==> src/rtl/multicycle_ctrl.sv <==
// Multi-cycle FETCH/DECODE/EXEC/WB sequencer for the reduced RV32 datapath (addi, bne).
// Optional feature: define HALT_ON_ILLEGAL_EN to halt on illegal encodings instead of treating them as NOPs.
module multicycle_ctrl #(
  parameter int WIDTH     = 32,
  parameter int CNT_WIDTH = 32
) (
  input  logic                 clk,
  input  logic                 rst,
  input  logic [WIDTH-1:0]     instr,
  input  logic                 imem_valid,
  input  logic                 EQ,
  output logic                 imem_req,
  output logic                 IRWrite,
  output logic                 PCWrite,
  output logic                 RegWrite,
  output logic                 ALUsrc,
  output logic                 ALUctrl,
  output logic                 ImmSrc,
  output logic                 PCsrc,
  output logic [2:0]           state,
  output logic [CNT_WIDTH-1:0] retired,
  output logic                 halted
);

  typedef enum logic [2:0] {
    FETCH  = 3'd0,
    DECODE = 3'd1,
    EXEC_I = 3'd2,
    WB     = 3'd3,
    EXEC_B = 3'd4,
    HALT   = 3'd5
  } state_t;

  state_t               state_q;
  state_t               state_d;
  logic [CNT_WIDTH-1:0] count_q;
  logic [6:0]           opcode;
  logic [2:0]           funct3;
  logic                 is_addi;
  logic                 is_bne;
  logic                 unused_instr_bits;

  assign opcode            = instr[6:0];
  assign funct3            = instr[14:12];
  assign is_addi           = (opcode == 7'b0010011) && (funct3 == 3'b000);
  assign is_bne            = (opcode == 7'b1100011) && (funct3 == 3'b001);
  assign unused_instr_bits = ^{instr[WIDTH-1:15], instr[11:7]};

  always_ff @(posedge clk) begin
    if (rst) begin
      state_q <= FETCH;
    end else begin
      state_q <= state_d;
    end
  end

  // Both WB and EXEC_B are the final cycle of their instruction, so they retire it.
  always_ff @(posedge clk) begin
    if (rst) begin
      count_q <= '0;
    end else if ((state_q == WB) || (state_q == EXEC_B)) begin
      count_q <= count_q + CNT_WIDTH'(1);
    end
  end

  always_comb begin
    state_d  = state_q;
    imem_req = 1'b0;
    IRWrite  = 1'b0;
    PCWrite  = 1'b0;
    RegWrite = 1'b0;
    ALUsrc   = 1'b0;
    ALUctrl  = 1'b0;
    ImmSrc   = 1'b0;
    PCsrc    = 1'b0;
    case (state_q)
      FETCH: begin
        imem_req = 1'b1;
        if (imem_valid) begin
          IRWrite = 1'b1;
          state_d = DECODE;
        end
      end
      DECODE: begin
        if (is_addi) begin
          state_d = EXEC_I;
        end else if (is_bne) begin
          state_d = EXEC_B;
        end else begin
`ifdef HALT_ON_ILLEGAL_EN
          state_d = HALT;
`else
          PCWrite = 1'b1;
          state_d = FETCH;
`endif
        end
      end
      EXEC_I: begin
        ALUsrc  = 1'b1;
        state_d = WB;
      end
      WB: begin
        ALUsrc   = 1'b1;
        RegWrite = 1'b1;
        PCWrite  = 1'b1;
        state_d  = FETCH;
      end
      EXEC_B: begin
        ALUctrl = 1'b1;
        ImmSrc  = 1'b1;
        PCWrite = 1'b1;
        PCsrc   = ~EQ;
        state_d = FETCH;
      end
      HALT: begin
        state_d = HALT;
      end
      default: begin
        state_d = FETCH;
      end
    endcase
    // Reset dominates every output, whatever state the register still holds.
    if (rst) begin
      imem_req = 1'b0;
      IRWrite  = 1'b0;
      PCWrite  = 1'b0;
      RegWrite = 1'b0;
      ALUsrc   = 1'b0;
      ALUctrl  = 1'b0;
      ImmSrc   = 1'b0;
      PCsrc    = 1'b0;
    end
  end

  assign state   = rst ? 3'd0 : state_q;
  assign retired = rst ? '0 : count_q;

`ifdef HALT_ON_ILLEGAL_EN
  assign halted = ~rst && (state_q == HALT);
`else
  assign halted = 1'b0;
`endif

endmodule

==> config.mk <==
export PLATFORM = asap7
export DESIGN_NAME = multicycle_ctrl
export DESIGN_NICKNAME = d
export VERILOG_FILES = /design/src/rtl/multicycle_ctrl.sv
export SDC_FILE = /design/constraint.sdc
export NUM_CORES = 1
export LEC_CHECK = 0
export ABC_AREA = 1
export BUFFER_PORTS_ARGS = -buffer_cell BUFx2_ASAP7_75t_R
export CELL_PAD_IN_SITES_DETAIL_PLACEMENT = 0
export CELL_PAD_IN_SITES_GLOBAL_PLACEMENT = 1
export CORE_ASPECT_RATIO = 1.2
export CORE_UTILIZATION = 40
export CORNER = BC
export DETAILED_ROUTE_END_ITERATION = 10
export PLACE_DENSITY_LB_ADDON = 0.12
export RECOVER_POWER = 100
export SETUP_SLACK_MARGIN = 40.0
export SLEW_MARGIN = 20
export SYNTH_ARGS = -nofsm -noshare
export SYNTH_HDL_FRONTEND = slang
export SYNTH_SLANG_ARGS = --single-unit
==> constraint.sdc <==
# times in ps, capacitances in fF
create_clock -name clk -period 260 [get_ports clk]
set_input_delay 26 -clock clk [delete_from_list [all_inputs] [get_ports clk]]
set_output_delay 26 -clock clk [all_outputs]
set_load 3 [all_outputs]
Word level (Yosys, flattened, before mapping)
Cells that the tools add are included.
{"block": "op_classes", "addsub": 1, "mul": 0, "div_mod_pow": 0, "order_cmp": 0, "n_eq_ne": 9, "shift": 0, "n_mux": 23, "n_bitwise": 1, "n_reduce_logical": 7}
{"op": "$add 32x1->32 const B", "count": 1}
{"op": "$mux 32", "count": 1}
{"op": "$mux 1", "count": 16}
{"op": "$mux 3", "count": 4}
{"op": "$pmux 3 s4", "count": 1}
{"op": "$eq 7x5->1 const B", "count": 1}
{"op": "$eq 7x7->1 const B", "count": 1}
{"op": "$eq 3x1->1 const B", "count": 2}
{"op": "$eq 3x2->1 const B", "count": 2}
{"op": "$eq 3x3->1 const B", "count": 2}
{"op": "$logic_not 3->1", "count": 2}
{"op": "$reduce_or 2->1", "count": 2}
{"op": "$logic_and 1x1->1", "count": 2}
{"op": "$ne 2x2->1 const B", "count": 1}
{"op": "$pmux 1 s2", "count": 1}
{"op": "$logic_or 1x1->1", "count": 1}
{"op": "$not 1->1", "count": 1}
{"block": "word_totals", "reg_bits": 35, "latchBits": 0, "ram_bits": 0, "mem_bits_ro": 0, "elab_cells": 43, "memories": 0}

Longest topological paths before layout
Gate-level depths: netlist (run 1).
{"block": "depth", "word_depth": 6, "depth_mapped": 10, "depth_no_buf": 8}

Least setup slack after synthesis (run 1)
Ideal clock, no wire load.
{"block": "synth_timing", "kind": "reg2reg", "startpoint": "reg count_q[0]", "endpoint": "reg count_q[26]", "setup_time_ps": 15.4, "arrival_ps": 177.2, "slack_ps": 67.4, "stages_incl_launch_ff": 9, "path_buffers": 0, "period_less_slack_ps": 192.6, "path_cell_list": "DFFHQNx1 NOR2x2 NAND2x1 NOR2x1 NAND2x2 NOR2x2 NAND3x1 OAI21x1 NOR2x2"}
{"block": "synth_via", "elab_chain_len": 1}
{"item": "from (decl)", "line_no": "36", "source": "logic [CNT_WIDTH-1:0] count_q;"}
{"item": "from (signal assigned)", "line_no": "62", "source": "count_q <= count_q + CNT_WIDTH'(1);"}
{"item": "$add 32x1->32", "line_no": "62"}
No other way between the ends.
A chain may end at the register's enable or synchronous reset.

Final worst setup path (run 1)
{"block": "layout_timing", "startpoint": "reg state_q[2]", "endpoint": "out PCWrite"}
{"block": "layout_via", "elab_chain_len": 4, "word_cells_on_any_way": 6, "classes_between": "3 x eq/ne; 2 x mux; 1 x reduce/logical"}
{"item": "from (decl)", "line_no": "34", "source": "state_t state_q;"}
{"item": "from (signal assigned)", "line_no": "53", "source": "state_q <= state_d;"}
{"item": "$eq 3x2->1 or $eq 3x3->1 (tied branches)", "line_no": "76", "source": "case (state_q)"}
{"item": "$reduce_or 2->1 (no source line)"}
{"item": "$pmux 1 s2 *", "line_no": "76"}
{"item": "$mux 1 *", "line_no": "123", "source": "if (rst) begin"}
{"item": "to (decl)", "line_no": "14", "source": "output logic PCWrite,"}
Mark *: on every way between the ends. The rest lies on a longest branch, timed or not.

==> reports/results.txt, run 1 <==
RSZ-0062 raised after global routing: yes
WS Path Type: reg -> out
Final Total Pwr: 355 uW
die width: 10.7 um
Clock Latency Late Sink: 39 ps
peak supply drop: 2.19 mV
top_reg_cell synth: DFFHQNx1
Worst-Margin Slew: 131 ps
Worst Path Arrival: 205 ps
row cnt: 38
global route hottest layer: M3
min Tclk post-route: 231 ps
ant diodes: 0
Max Clock Skew: 3.29 ps
P&R area growth vs syn: 16.4%
Die Ht: 12.5 um
M3 global-route usage: 0.130
Clk pwr share: 0.339
HPWL Detailed: 515 um
commonest non-fill, non-tap cell in the layout: NOR2x1
Final WS setup: 28.9 ps
CP max FO: 10
Slew headroom: 0.590
number of global-route vias before repair: 2549
layout cell share with drive strength beyond 1: 0.330
startpoint types: flip-flop
Final ANT Viol Nets: 0
Fin Setup TNS: 0 ps
H-Tree Depth: 2
Root Driver: BUFx2
period utilization: 0.889
routability cong.: 0.543
pwr dens: 8360 mW/mm^2
most frequent cells in the layout: NOR2x1 (80), BUFx2 (67), DFFHQNx1 (35)
Cell variety after synth: 28
f_max: 4330 MHz
clk slew on worst S/H paths: 25 ps
GR Util All Layers: 0.0639
worst path required time: 234 ps
switching share of power: 0.259
core area: 88.6 sq um
DRC Markers: 0
Congestion Overflow GR: 0
number of port buffers: 56
M2 capacity usage during global routing: 0.129
worst hold path type: in -> reg
vias per cell: 5.67
yosys warns: 1
GR Layer Usage M4: 0.0270
status: complete, no violations
Mean Syn Cell Area: 0.116 sq um
crit path capture type: output port
post-synthesis sequential element count: 35
IO Count: 80
1st-pass router iterations: 4
die area: 133 sq um
WHS: 3.97 ps
Cell Area, Synth: 36.4 sq um
sequential area share after synthesis: 0.280
Filler Cells Inserted: 519
internal power: 263 uW
via count: 2529
Mapped Nets: 349
Core Util, Final: 0.478
Num CTS Buffers: 5
Initial Utilization: 0.411
first-pass GRT wire length: 1.09 mm
DR iter-0 viols: 18
Comb pwr share: 0.090
clock sinks: 35
Flop pwr share: 0.571
final hold violations: 0
CTS tree: built
Pleak: 0.0241 uW
Final Max Tran Viols: 0
clock buffer depth: 2
Place WS: 47.1 ps
Max Cap Violations: 0
pin count of the biggest net entering global routing: 33
final WL: 651 um
Setup-failing EPs final: 0
sw power: 92.0 uW
Post-CTS Hold Fix Bufs: 0
post-synthesis async set-or-reset flop share: 0
WL/cell: 1.46 um
# nets final: 405
Syn Inst Count: 313
==> cell usage after synthesis, drive strengths merged (7+ instances only) <==
| library cell | count | share of area |
|---|---|---|
| DFFHQN | 35 | 0.28 |
| AND3 | 27 | 0.065 |
| NAND2 | 23 | 0.062 |
| AND4 | 7 | 0.020 |
| AND2 | 24 | 0.061 |
| OAI21 | 9 | 0.029 |
| NOR3 | 7 | 0.034 |
| NOR2 | 90 | 0.23 |
| AOI21 | 11 | 0.035 |
| AO21 | 12 | 0.029 |
| BUF | 16 | 0.041 |
| INV | 33 | 0.042 |
| NAND3 | 7 | 0.034 |
| OA21 | 7 | 0.020 |
==> worst max-delay path, cell delays in order, from the launching register on <==
cell and delay [ps]:
DFFHQNx1 58, INVx4 10, NAND3x1 20, NAND2x2 12, BUFx6f 18, INVx1 16
AOI21x1 11, BUFx3 18
==> stage by stage <==
stage               cell area (sq um)  instances
global placement                 41.7        433
global route                     42.4        446
CTS                              43.0        446
floorplan                        36.4        313
detailed placement               41.7        433
finish                           42.4        446
==> path summary, 6_finish.rpt <==
path | from | end | slack (ps) | cells past startpoint
max | state_q[2] | PCWrite | 29 | 7
min | rst | count_q[23] | 4 | 2
min reg2reg | count_q[14] | count_q[14] | 50 | 1
max reg2reg | state_q[2] | count_q[26] | 32 | 8
==> power groups by stage <==
| stage | clock network, uW | registers (uW) | logic [uW] |
|---|---|---|---|
| floorplan | 0 | 210 | 24.9 |
| global placement | 0 | 212 | 30.1 |
| detailed placement | 0 | 212 | 30.3 |
| CTS | 124 | 203 | 33.6 |
| global route | 130 | 203 | 33.5 |
| finish | 120 | 203 | 31.8 |
==> sequential cells by signal (all words and copies together), names as in the netlist <==
signal	cells
count_q	32
state_q	3
==> cell type report <==
type,instances,area (sq um),area share
multi-input combinational,228,22.9,0.539
sequential,35,10.2,0.241
timing repair buffer,65,4.87,0.115
tap,76,2.22,0.0523
inverter,33,1.53,0.0361
clock buffer,8,0.671,0.0158
tie,1,0.0437,0.00103
==> what timing repair did <==
item / in CTS / in global routing
gates cloned: 0 / 0
setup buffers: 5 / 0
endpoints found under the setup margin: 1 / 1
resized for setup: 9 / 0
==> per-layer routing <==
metal / vias up / routed length, um / share of wire
M7: - / 0 / 0
M6: 0 / 0 / 0
M5: 0 / 35 / 0.054
M4: 36 / 46 / 0.071
M3: 92 / 314 / 0.48
M2: 1301 / 255 / 0.39
M1: 1100 / - / -
==> cells by family after synthesis <==
family	Yosys count	synth area share
and+or+nand+nor	187	0.514
buffers and inverters	49	0.0824
AOI/OAI and AO/OA	40	0.118
DFF	35	0.280
xor gates and xnor gates	1	0.00440
other	1	0.00120
Power figures use the tool's default switching activity.
==> run 2: changes to the inputs <==
--- a/config.mk
+++ b/config.mk
@@ -10,7 +10,7 @@
 export CELL_PAD_IN_SITES_DETAIL_PLACEMENT = 0
 export CELL_PAD_IN_SITES_GLOBAL_PLACEMENT = 1
 export CORE_ASPECT_RATIO = 1.2
-export CORE_UTILIZATION = 40
+export CORE_UTILIZATION = 37
 export CORNER = BC
 export DETAILED_ROUTE_END_ITERATION = 10
 export PLACE_DENSITY_LB_ADDON = 0.12
==> constraint.sdc (replaced) <==
# times in ps, capacitances in fF
create_clock -name clk -period 190 [get_ports clk]
set_input_delay 19 -clock clk [delete_from_list [all_inputs] [get_ports clk]]
set_output_delay 19 -clock clk [all_outputs]
set_load 3 [all_outputs]
==> reports/results.txt, run 2 (same netlist as run 1, synthesis figures left out) <==
status: finished with violations
failing checks: negative setup slack
Pleak: 0.0376 uW (+56%)
CP max FO: 3 (-7)
first-pass GRT wire length: 1.19 mm (+8.9%)
pin count of the biggest net entering global routing: 30 (-9.1%)
M3 global-route usage: 0.133 (+0.00321)
ant diodes: 0 (unchanged)
Max Cap Violations: 0 (unchanged)
clk slew on worst S/H paths: 23 ps (-3 ps)
Initial Utilization: 0.384 (-0.0273)
1st-pass router iterations: 3 (-1)
worst hold path type: in -> reg
cells along the critical path: BUFx6f > INVx5 > NAND3x2 > BUFx3 > NOR2x1 > AND2x2 > BUFx2
reg2reg setup slack: -7 ps (-39 ps)
worst r2r src: state_q[0]
CTS tree: built
switching share of power: 0.269 (+0.00979)
max reg flops: 32 (unchanged)
Slowest-stage cell, CP: DFFHQNx2
WS Path Type: reg -> out
Flop pwr share: 0.572 (about the same)
Post-DP Area: 44.5 sq um (+6.7%)
Worst Path Arrival: 180 ps (-25 ps)
Slew headroom: 0.799 (+0.209)
Worst Hold Depth: 4 (+2)
layout cell share with drive strength beyond 1: 0.499 (+0.169)
Comb pwr share: 0.118 (+0.028)
number of global-route vias before repair: 2769 (+8.6%)
Hold Crit Start: imem_valid
FF-to-FF path depth: 10 (+2)
Crit path buffers/inverters: 4 (unchanged)
vias per cell: 5.51 (-2.7%)
Final Max Tran Viols: 0 (unchanged)
Setup-failing EPs final: 9 (+9)
worst path required time: 171 ps (-63 ps)
M2 capacity usage during global routing: 0.132 (+0.00333)
Inst Count DP: 463 (+6.9%)
peak supply drop: 2.53 mV (+16%)
Clk pwr share: 0.310 (-0.029)
Final ANT Viol Nets: 0 (unchanged)
Max Clock Skew: 4.74 ps (+1.45 ps)
Congestion Overflow GR: 0 (unchanged)
largest register by flop count: count_q
Clock Latency Late Sink: 40 ps (about the same)
via count: 2796 (+11%)
Worst-Margin Slew: 64.5 ps (-66.9 ps)
global route hottest layer: M3
row cnt: 39 (+2.6%)
routability cong.: 0.524 (-3.4%)
worst r2r dst: count_q[26]
f_max: 5030 MHz
Finished Layout Cells: 507 (+14%)
Filler Cells Inserted: 588 (+13%)
Largest regs: count_q x32, state_q x3
internal power: 354 uW (+35%)
Die Ht: 12.9 um (+3.3%)
final WL: 716 um (+10%)
fin area: 51.2 sq um (+21%)
# nets final: 464 (+15%)
period utilization: 1.05
Root Driver: BUFx2
core area: 95.0 sq um (+7.1%)
commonest non-fill, non-tap cell in the layout: NOR2x1
most frequent cells in the layout: NOR2x1 (74), BUFx3 (61), BUFx2 (46)
DRC Markers: 0 (unchanged)
die width: 11.1 um (+3.2%)
pwr dens: 9480 mW/mm^2 (+13%)
Reg area: 10.4 sq um (+1.4%)
DR iter-0 viols: 57 (+39)
P&R area growth vs syn: 40.4%
number of port buffers: 56 (unchanged)
crit path capture type: output port
Hold Path End: state_q[0]
startpoint types: flip-flop
multi-input logic area: 24.5 sq um (+7.1%)
IO Count: 80 (unchanged)
die area: 142 sq um (+6.7%)
clock sinks: 35 (unchanged)
RSZ-0062 raised after global routing: yes
min Tclk post-route: 199 ps
final hold violations: 0 (unchanged)
sw power: 130 uW (+42%)
HPWL Detailed: 546 um (+6.2%)
WL/cell: 1.41 um (-3.2%)
delay-heaviest family, CP: buffers and inverters
H-Tree Depth: 2 (unchanged)
clock buffer depth: 2 (unchanged)
GR Util All Layers: 0.0632 (-0.000688)
Final WS setup: -8.69 ps (-37.6 ps)
GR Layer Usage M4: 0.0249 (-0.00214)
largest stage delay on the critical path: 47 ps (-11 ps)
Num CTS Buffers: 5 (unchanged)
run 2: per-stage QoR:
step                setup TNS, ps  power (uW)  setup slack (ps)  hold WS, ps   util
floorplan                       0         322              3.16         30.4      -
global placement                0         333             0.503         44.3  0.468
detailed placement          -1.60         333             -1.60         44.6  0.468
CTS                         -39.4         480             -8.36         3.33  0.512
global route                 -172         499             -17.5         1.37  0.539
finish                      -45.9         485             -8.69         2.16  0.539
run 2: repair_timing:
action | 4_1_cts | 5_1_grt
pin swaps | 26 | 11
gates cloned | 0 | 0
setup endpoints to repair | 52 | 65
hold buffers | 0 | 0
setup buffers | 22 | 14
hold endpoints to repair | 0 | 0
gates resized for setup | 42 | 43
run 2: worst register-to-register path, stage by stage, from the launching register on:
cell and delay, ps:
DFFHQNx2 48, BUFx6f 17, NOR2x2 8, NAND2x2 11, NAND2x2 8, BUFx3 15
NAND2x2 16, NOR2x2 23, NAND3x1 23, OAI21x1 13, NOR2x2 8
run 2: area by class of cell:
class | instances | area share
clock buffers | 7 | 0.00997
clock inverters | 1 | 0.00142
inverters | 33 | 0.0322
multi-input cells | 228 | 0.479
flip-flops and latches | 35 | 0.202
well taps | 78 | 0.0445
tie cells | 1 | 0.000855
repair buffers | 124 | 0.230
run 2: layer usage:
layer,share of wire,vias up,wire length [um]
M7,0,-,0
M6,0,0,0
M5,0.032,0,23
M4,0.053,37,38
M3,0.51,97,365
M2,0.40,1446,288
M1,-,1216,-
run 2: worst max path at each step:
stage / start / end / cells past startpoint
detailed placement: state_q[1] / count_q[15] / 9
floorplan: count_q[0] / count_q[26] / 8
global route: state_q[0] / PCWrite / 8
CTS: state_q[0] / PCWrite / 8
global placement: state_q[1] / count_q[15] / 9
finish: state_q[2] / PCsrc / 7
run 2: power groups by stage:
stage                     Combinational (uW)  Clock, uW  Sequential [uW]
after floorplan                         34.1          0              288
after global placement                  44.0          0              289
after detailed placement                44.1          0              289
after CTS                               50.1        153              277
after global routing                    60.0        162              277
final                                   57.4        150              277
==> run 3: changes to the inputs <==
--- a/config.mk
+++ b/config.mk
@@ -10,11 +10,12 @@
 export CELL_PAD_IN_SITES_DETAIL_PLACEMENT = 0
 export CELL_PAD_IN_SITES_GLOBAL_PLACEMENT = 1
 export CORE_ASPECT_RATIO = 1.2
-export CORE_UTILIZATION = 37
+export CORE_UTILIZATION = 40
 export CORNER = BC
 export DETAILED_ROUTE_END_ITERATION = 10
 export PLACE_DENSITY_LB_ADDON = 0.12
 export RECOVER_POWER = 100
+export REMOVE_ABC_BUFFERS = 1
 export SETUP_SLACK_MARGIN = 40.0
 export SLEW_MARGIN = 20
 export SYNTH_ARGS = -nofsm -noshare
==> constraint.sdc (replaced) <==
# times in ps, capacitances in fF
create_clock -name clk -period 240 [get_ports clk]
set_input_delay 24 -clock clk [delete_from_list [all_inputs] [get_ports clk]]
set_output_delay 24 -clock clk [all_outputs]
set_load 3 [all_outputs]
==> reports/results.txt, run 3 (same netlist as run 1, synthesis figures left out) <==
final WL: 655 um (-8.5%)
largest stage delay on the critical path: 59 ps (+11 ps)
pin count of the biggest net entering global routing: 28 (-6.7%)
row cnt: 38 (-2.6%)
HPWL Detailed: 512 um (-6.2%)
cells along the critical path: BUFx6f > BUFx3 > BUFx2 > AND3x4 > AND3x1 > BUFx2
IO Count: 80 (unchanged)
min Tclk post-route: 226 ps
largest register by flop count: count_q
max reg flops: 32 (unchanged)
worst r2r dst: count_q[24]
Post-DP Area: 41.7 sq um (-6.2%)
peak supply drop: 3.76 mV (+48%)
1st-pass router iterations: 3 (unchanged)
worst r2r src: state_q[0]
number of port buffers: 56 (unchanged)
Largest regs: count_q x32, state_q x3
worst hold path type: in -> reg
WL/cell: 1.45 um (+2.6%)
RSZ-0062 raised after global routing: yes
Clock Latency Late Sink: 40 ps (about the same)
most frequent cells in the layout: NOR2x1 (82), BUFx2 (65), DFFHQNx1 (35)
Reg area: 10.2 sq um (-1.4%)
Slew headroom: 0.643 (-0.156)
reg2reg setup slack: 26 ps (+33 ps)
multi-input logic area: 22.9 sq um (-6.6%)
Filler Cells Inserted: 551 (-6.3%)
Worst Path Arrival: 202 ps (+22 ps)
Worst Hold Depth: 4 (unchanged)
GR Util All Layers: 0.0625 (-0.000706)
commonest non-fill, non-tap cell in the layout: NOR2x1
pwr dens: 10300 mW/mm^2 (+9.2%)
clock sinks: 35 (unchanged)
clock buffer depth: 2 (unchanged)
Num CTS Buffers: 5 (unchanged)
vias per cell: 5.61 (+1.8%)
crit path capture type: output port
Worst-Margin Slew: 114 ps (+49.8 ps)
ant diodes: 0 (unchanged)
Root Driver: BUFx2
layout cell share with drive strength beyond 1: 0.338 (-0.161)
via count: 2537 (-9.3%)
core area: 88.6 sq um (-6.6%)
DR iter-0 viols: 40 (-30%)
Fin Setup TNS: 0 ps (+45.9 ps)
fin area: 43.5 sq um (-15%)
Hold Crit Start: imem_valid
Initial Utilization: 0.411 (+0.0273)
period utilization: 0.941
worst path required time: 216 ps (+45 ps)
DRC Markers: 0 (unchanged)
Place WS: 29.8 ps (+31.4 ps)
Slowest-stage cell, CP: DFFHQNx1
startpoint types: flip-flop
routability cong.: 0.541 (+3.2%)
clk slew on worst S/H paths: 25 ps (+3 ps)
Die Ht: 12.5 um (-3.2%)
final hold violations: 0 (unchanged)
H-Tree Depth: 2 (unchanged)
first-pass GRT wire length: 1.08 mm (-8.9%)
FF-to-FF path depth: 9 (-1)
CP max FO: 4 (+1)
Max Clock Skew: 4.06 ps (-0.679 ps)
f_max: 4430 MHz
die width: 10.7 um (-3.1%)
status: complete, no violations
Setup-failing EPs final: 0 (-9)
Final Max Tran Viols: 0 (unchanged)
WS Path Type: reg -> out
cell mode on critical path: BUFx2
Hold Path End: state_q[0]
Final ANT Viol Nets: 0 (unchanged)
# nets final: 411 (-11%)
die area: 133 sq um (-6.3%)
Congestion Overflow GR: 0 (unchanged)
Final WS setup: 14.1 ps (+22.8 ps)
P&R area growth vs syn: 19.4%
number of global-route vias before repair: 2516 (-9.1%)
Max Cap Violations: 0 (unchanged)
CTS tree: built
Pleak: 0.0261 uW (-31%)
==> run 3: area by class of cell <==
class | instances | area share
multi-input cells | 228 | 0.526
flip-flops and latches | 35 | 0.235
repair buffers | 71 | 0.127
well taps | 76 | 0.0510
inverters | 33 | 0.0359
clock buffers | 8 | 0.0245
tie cells | 1 | 0.00101
==> run 3: metal layers <==
metal,GRT usage,vias to the layer above,routed length (um)
M3,0.130,82,316
M4,0.0245,34,40
M5,0.0246,0,30
M2,0.125,1309,268
M1,-,1112,-
M6,0,0,0
M7,0,-,0
==> run 3: worst max-delay path by stage <==
stage / from / endpoint / slack (ps) / depth (start not counted)
finish: state_q[0] / IRWrite / 14 / 6
global route: state_q[0] / IRWrite / 8 / 6
CTS: state_q[0] / PCWrite / 21 / 8
detailed placement: state_q[2] / count_q[26] / 30 / 8
global placement: state_q[2] / count_q[26] / 30 / 8
floorplan: state_q[1] / count_q[26] / 25 / 7
==> run 3: repair_timing <==
item                                    in CTS  in global routing
endpoints found under the setup margin      13                  7
hold buffers                                 0                  0
hold endpoints to repair                     0                  0
gates cloned                                 0                  0
pin swaps                                    4                  5
setup buffers                                5                  5
resized for setup                           10                 11
==> run 3: stage by stage <==
stage / util / total power, uW / hold slack, ps / cells
after floorplan: - / 243 / 18.7 / 297
after detailed placement: 0.470 / 262 / 48.8 / 434
after CTS: 0.489 / 452 / 6.27 / 447
after global routing: 0.491 / 462 / 4.71 / 452
final: 0.491 / 450 / 6.54 / 452
after global placement: 0.470 / 262 / 48.5 / 434
==> run 3: critical path, delay by kind of cell, from the launching register on <==
family	cells	cell delay [ps]
flops	1	59
simple gates	2	39
buf+inv	4	64
==> run 3: power by group <==
group | leakage [uW] | switching [uW] | internal [uW]
combinational | 0.0194 | 22.3 | 15.2
sequential | 0.00577 | 1.22 | 219
clock | 0.000902 | 80.2 | 112
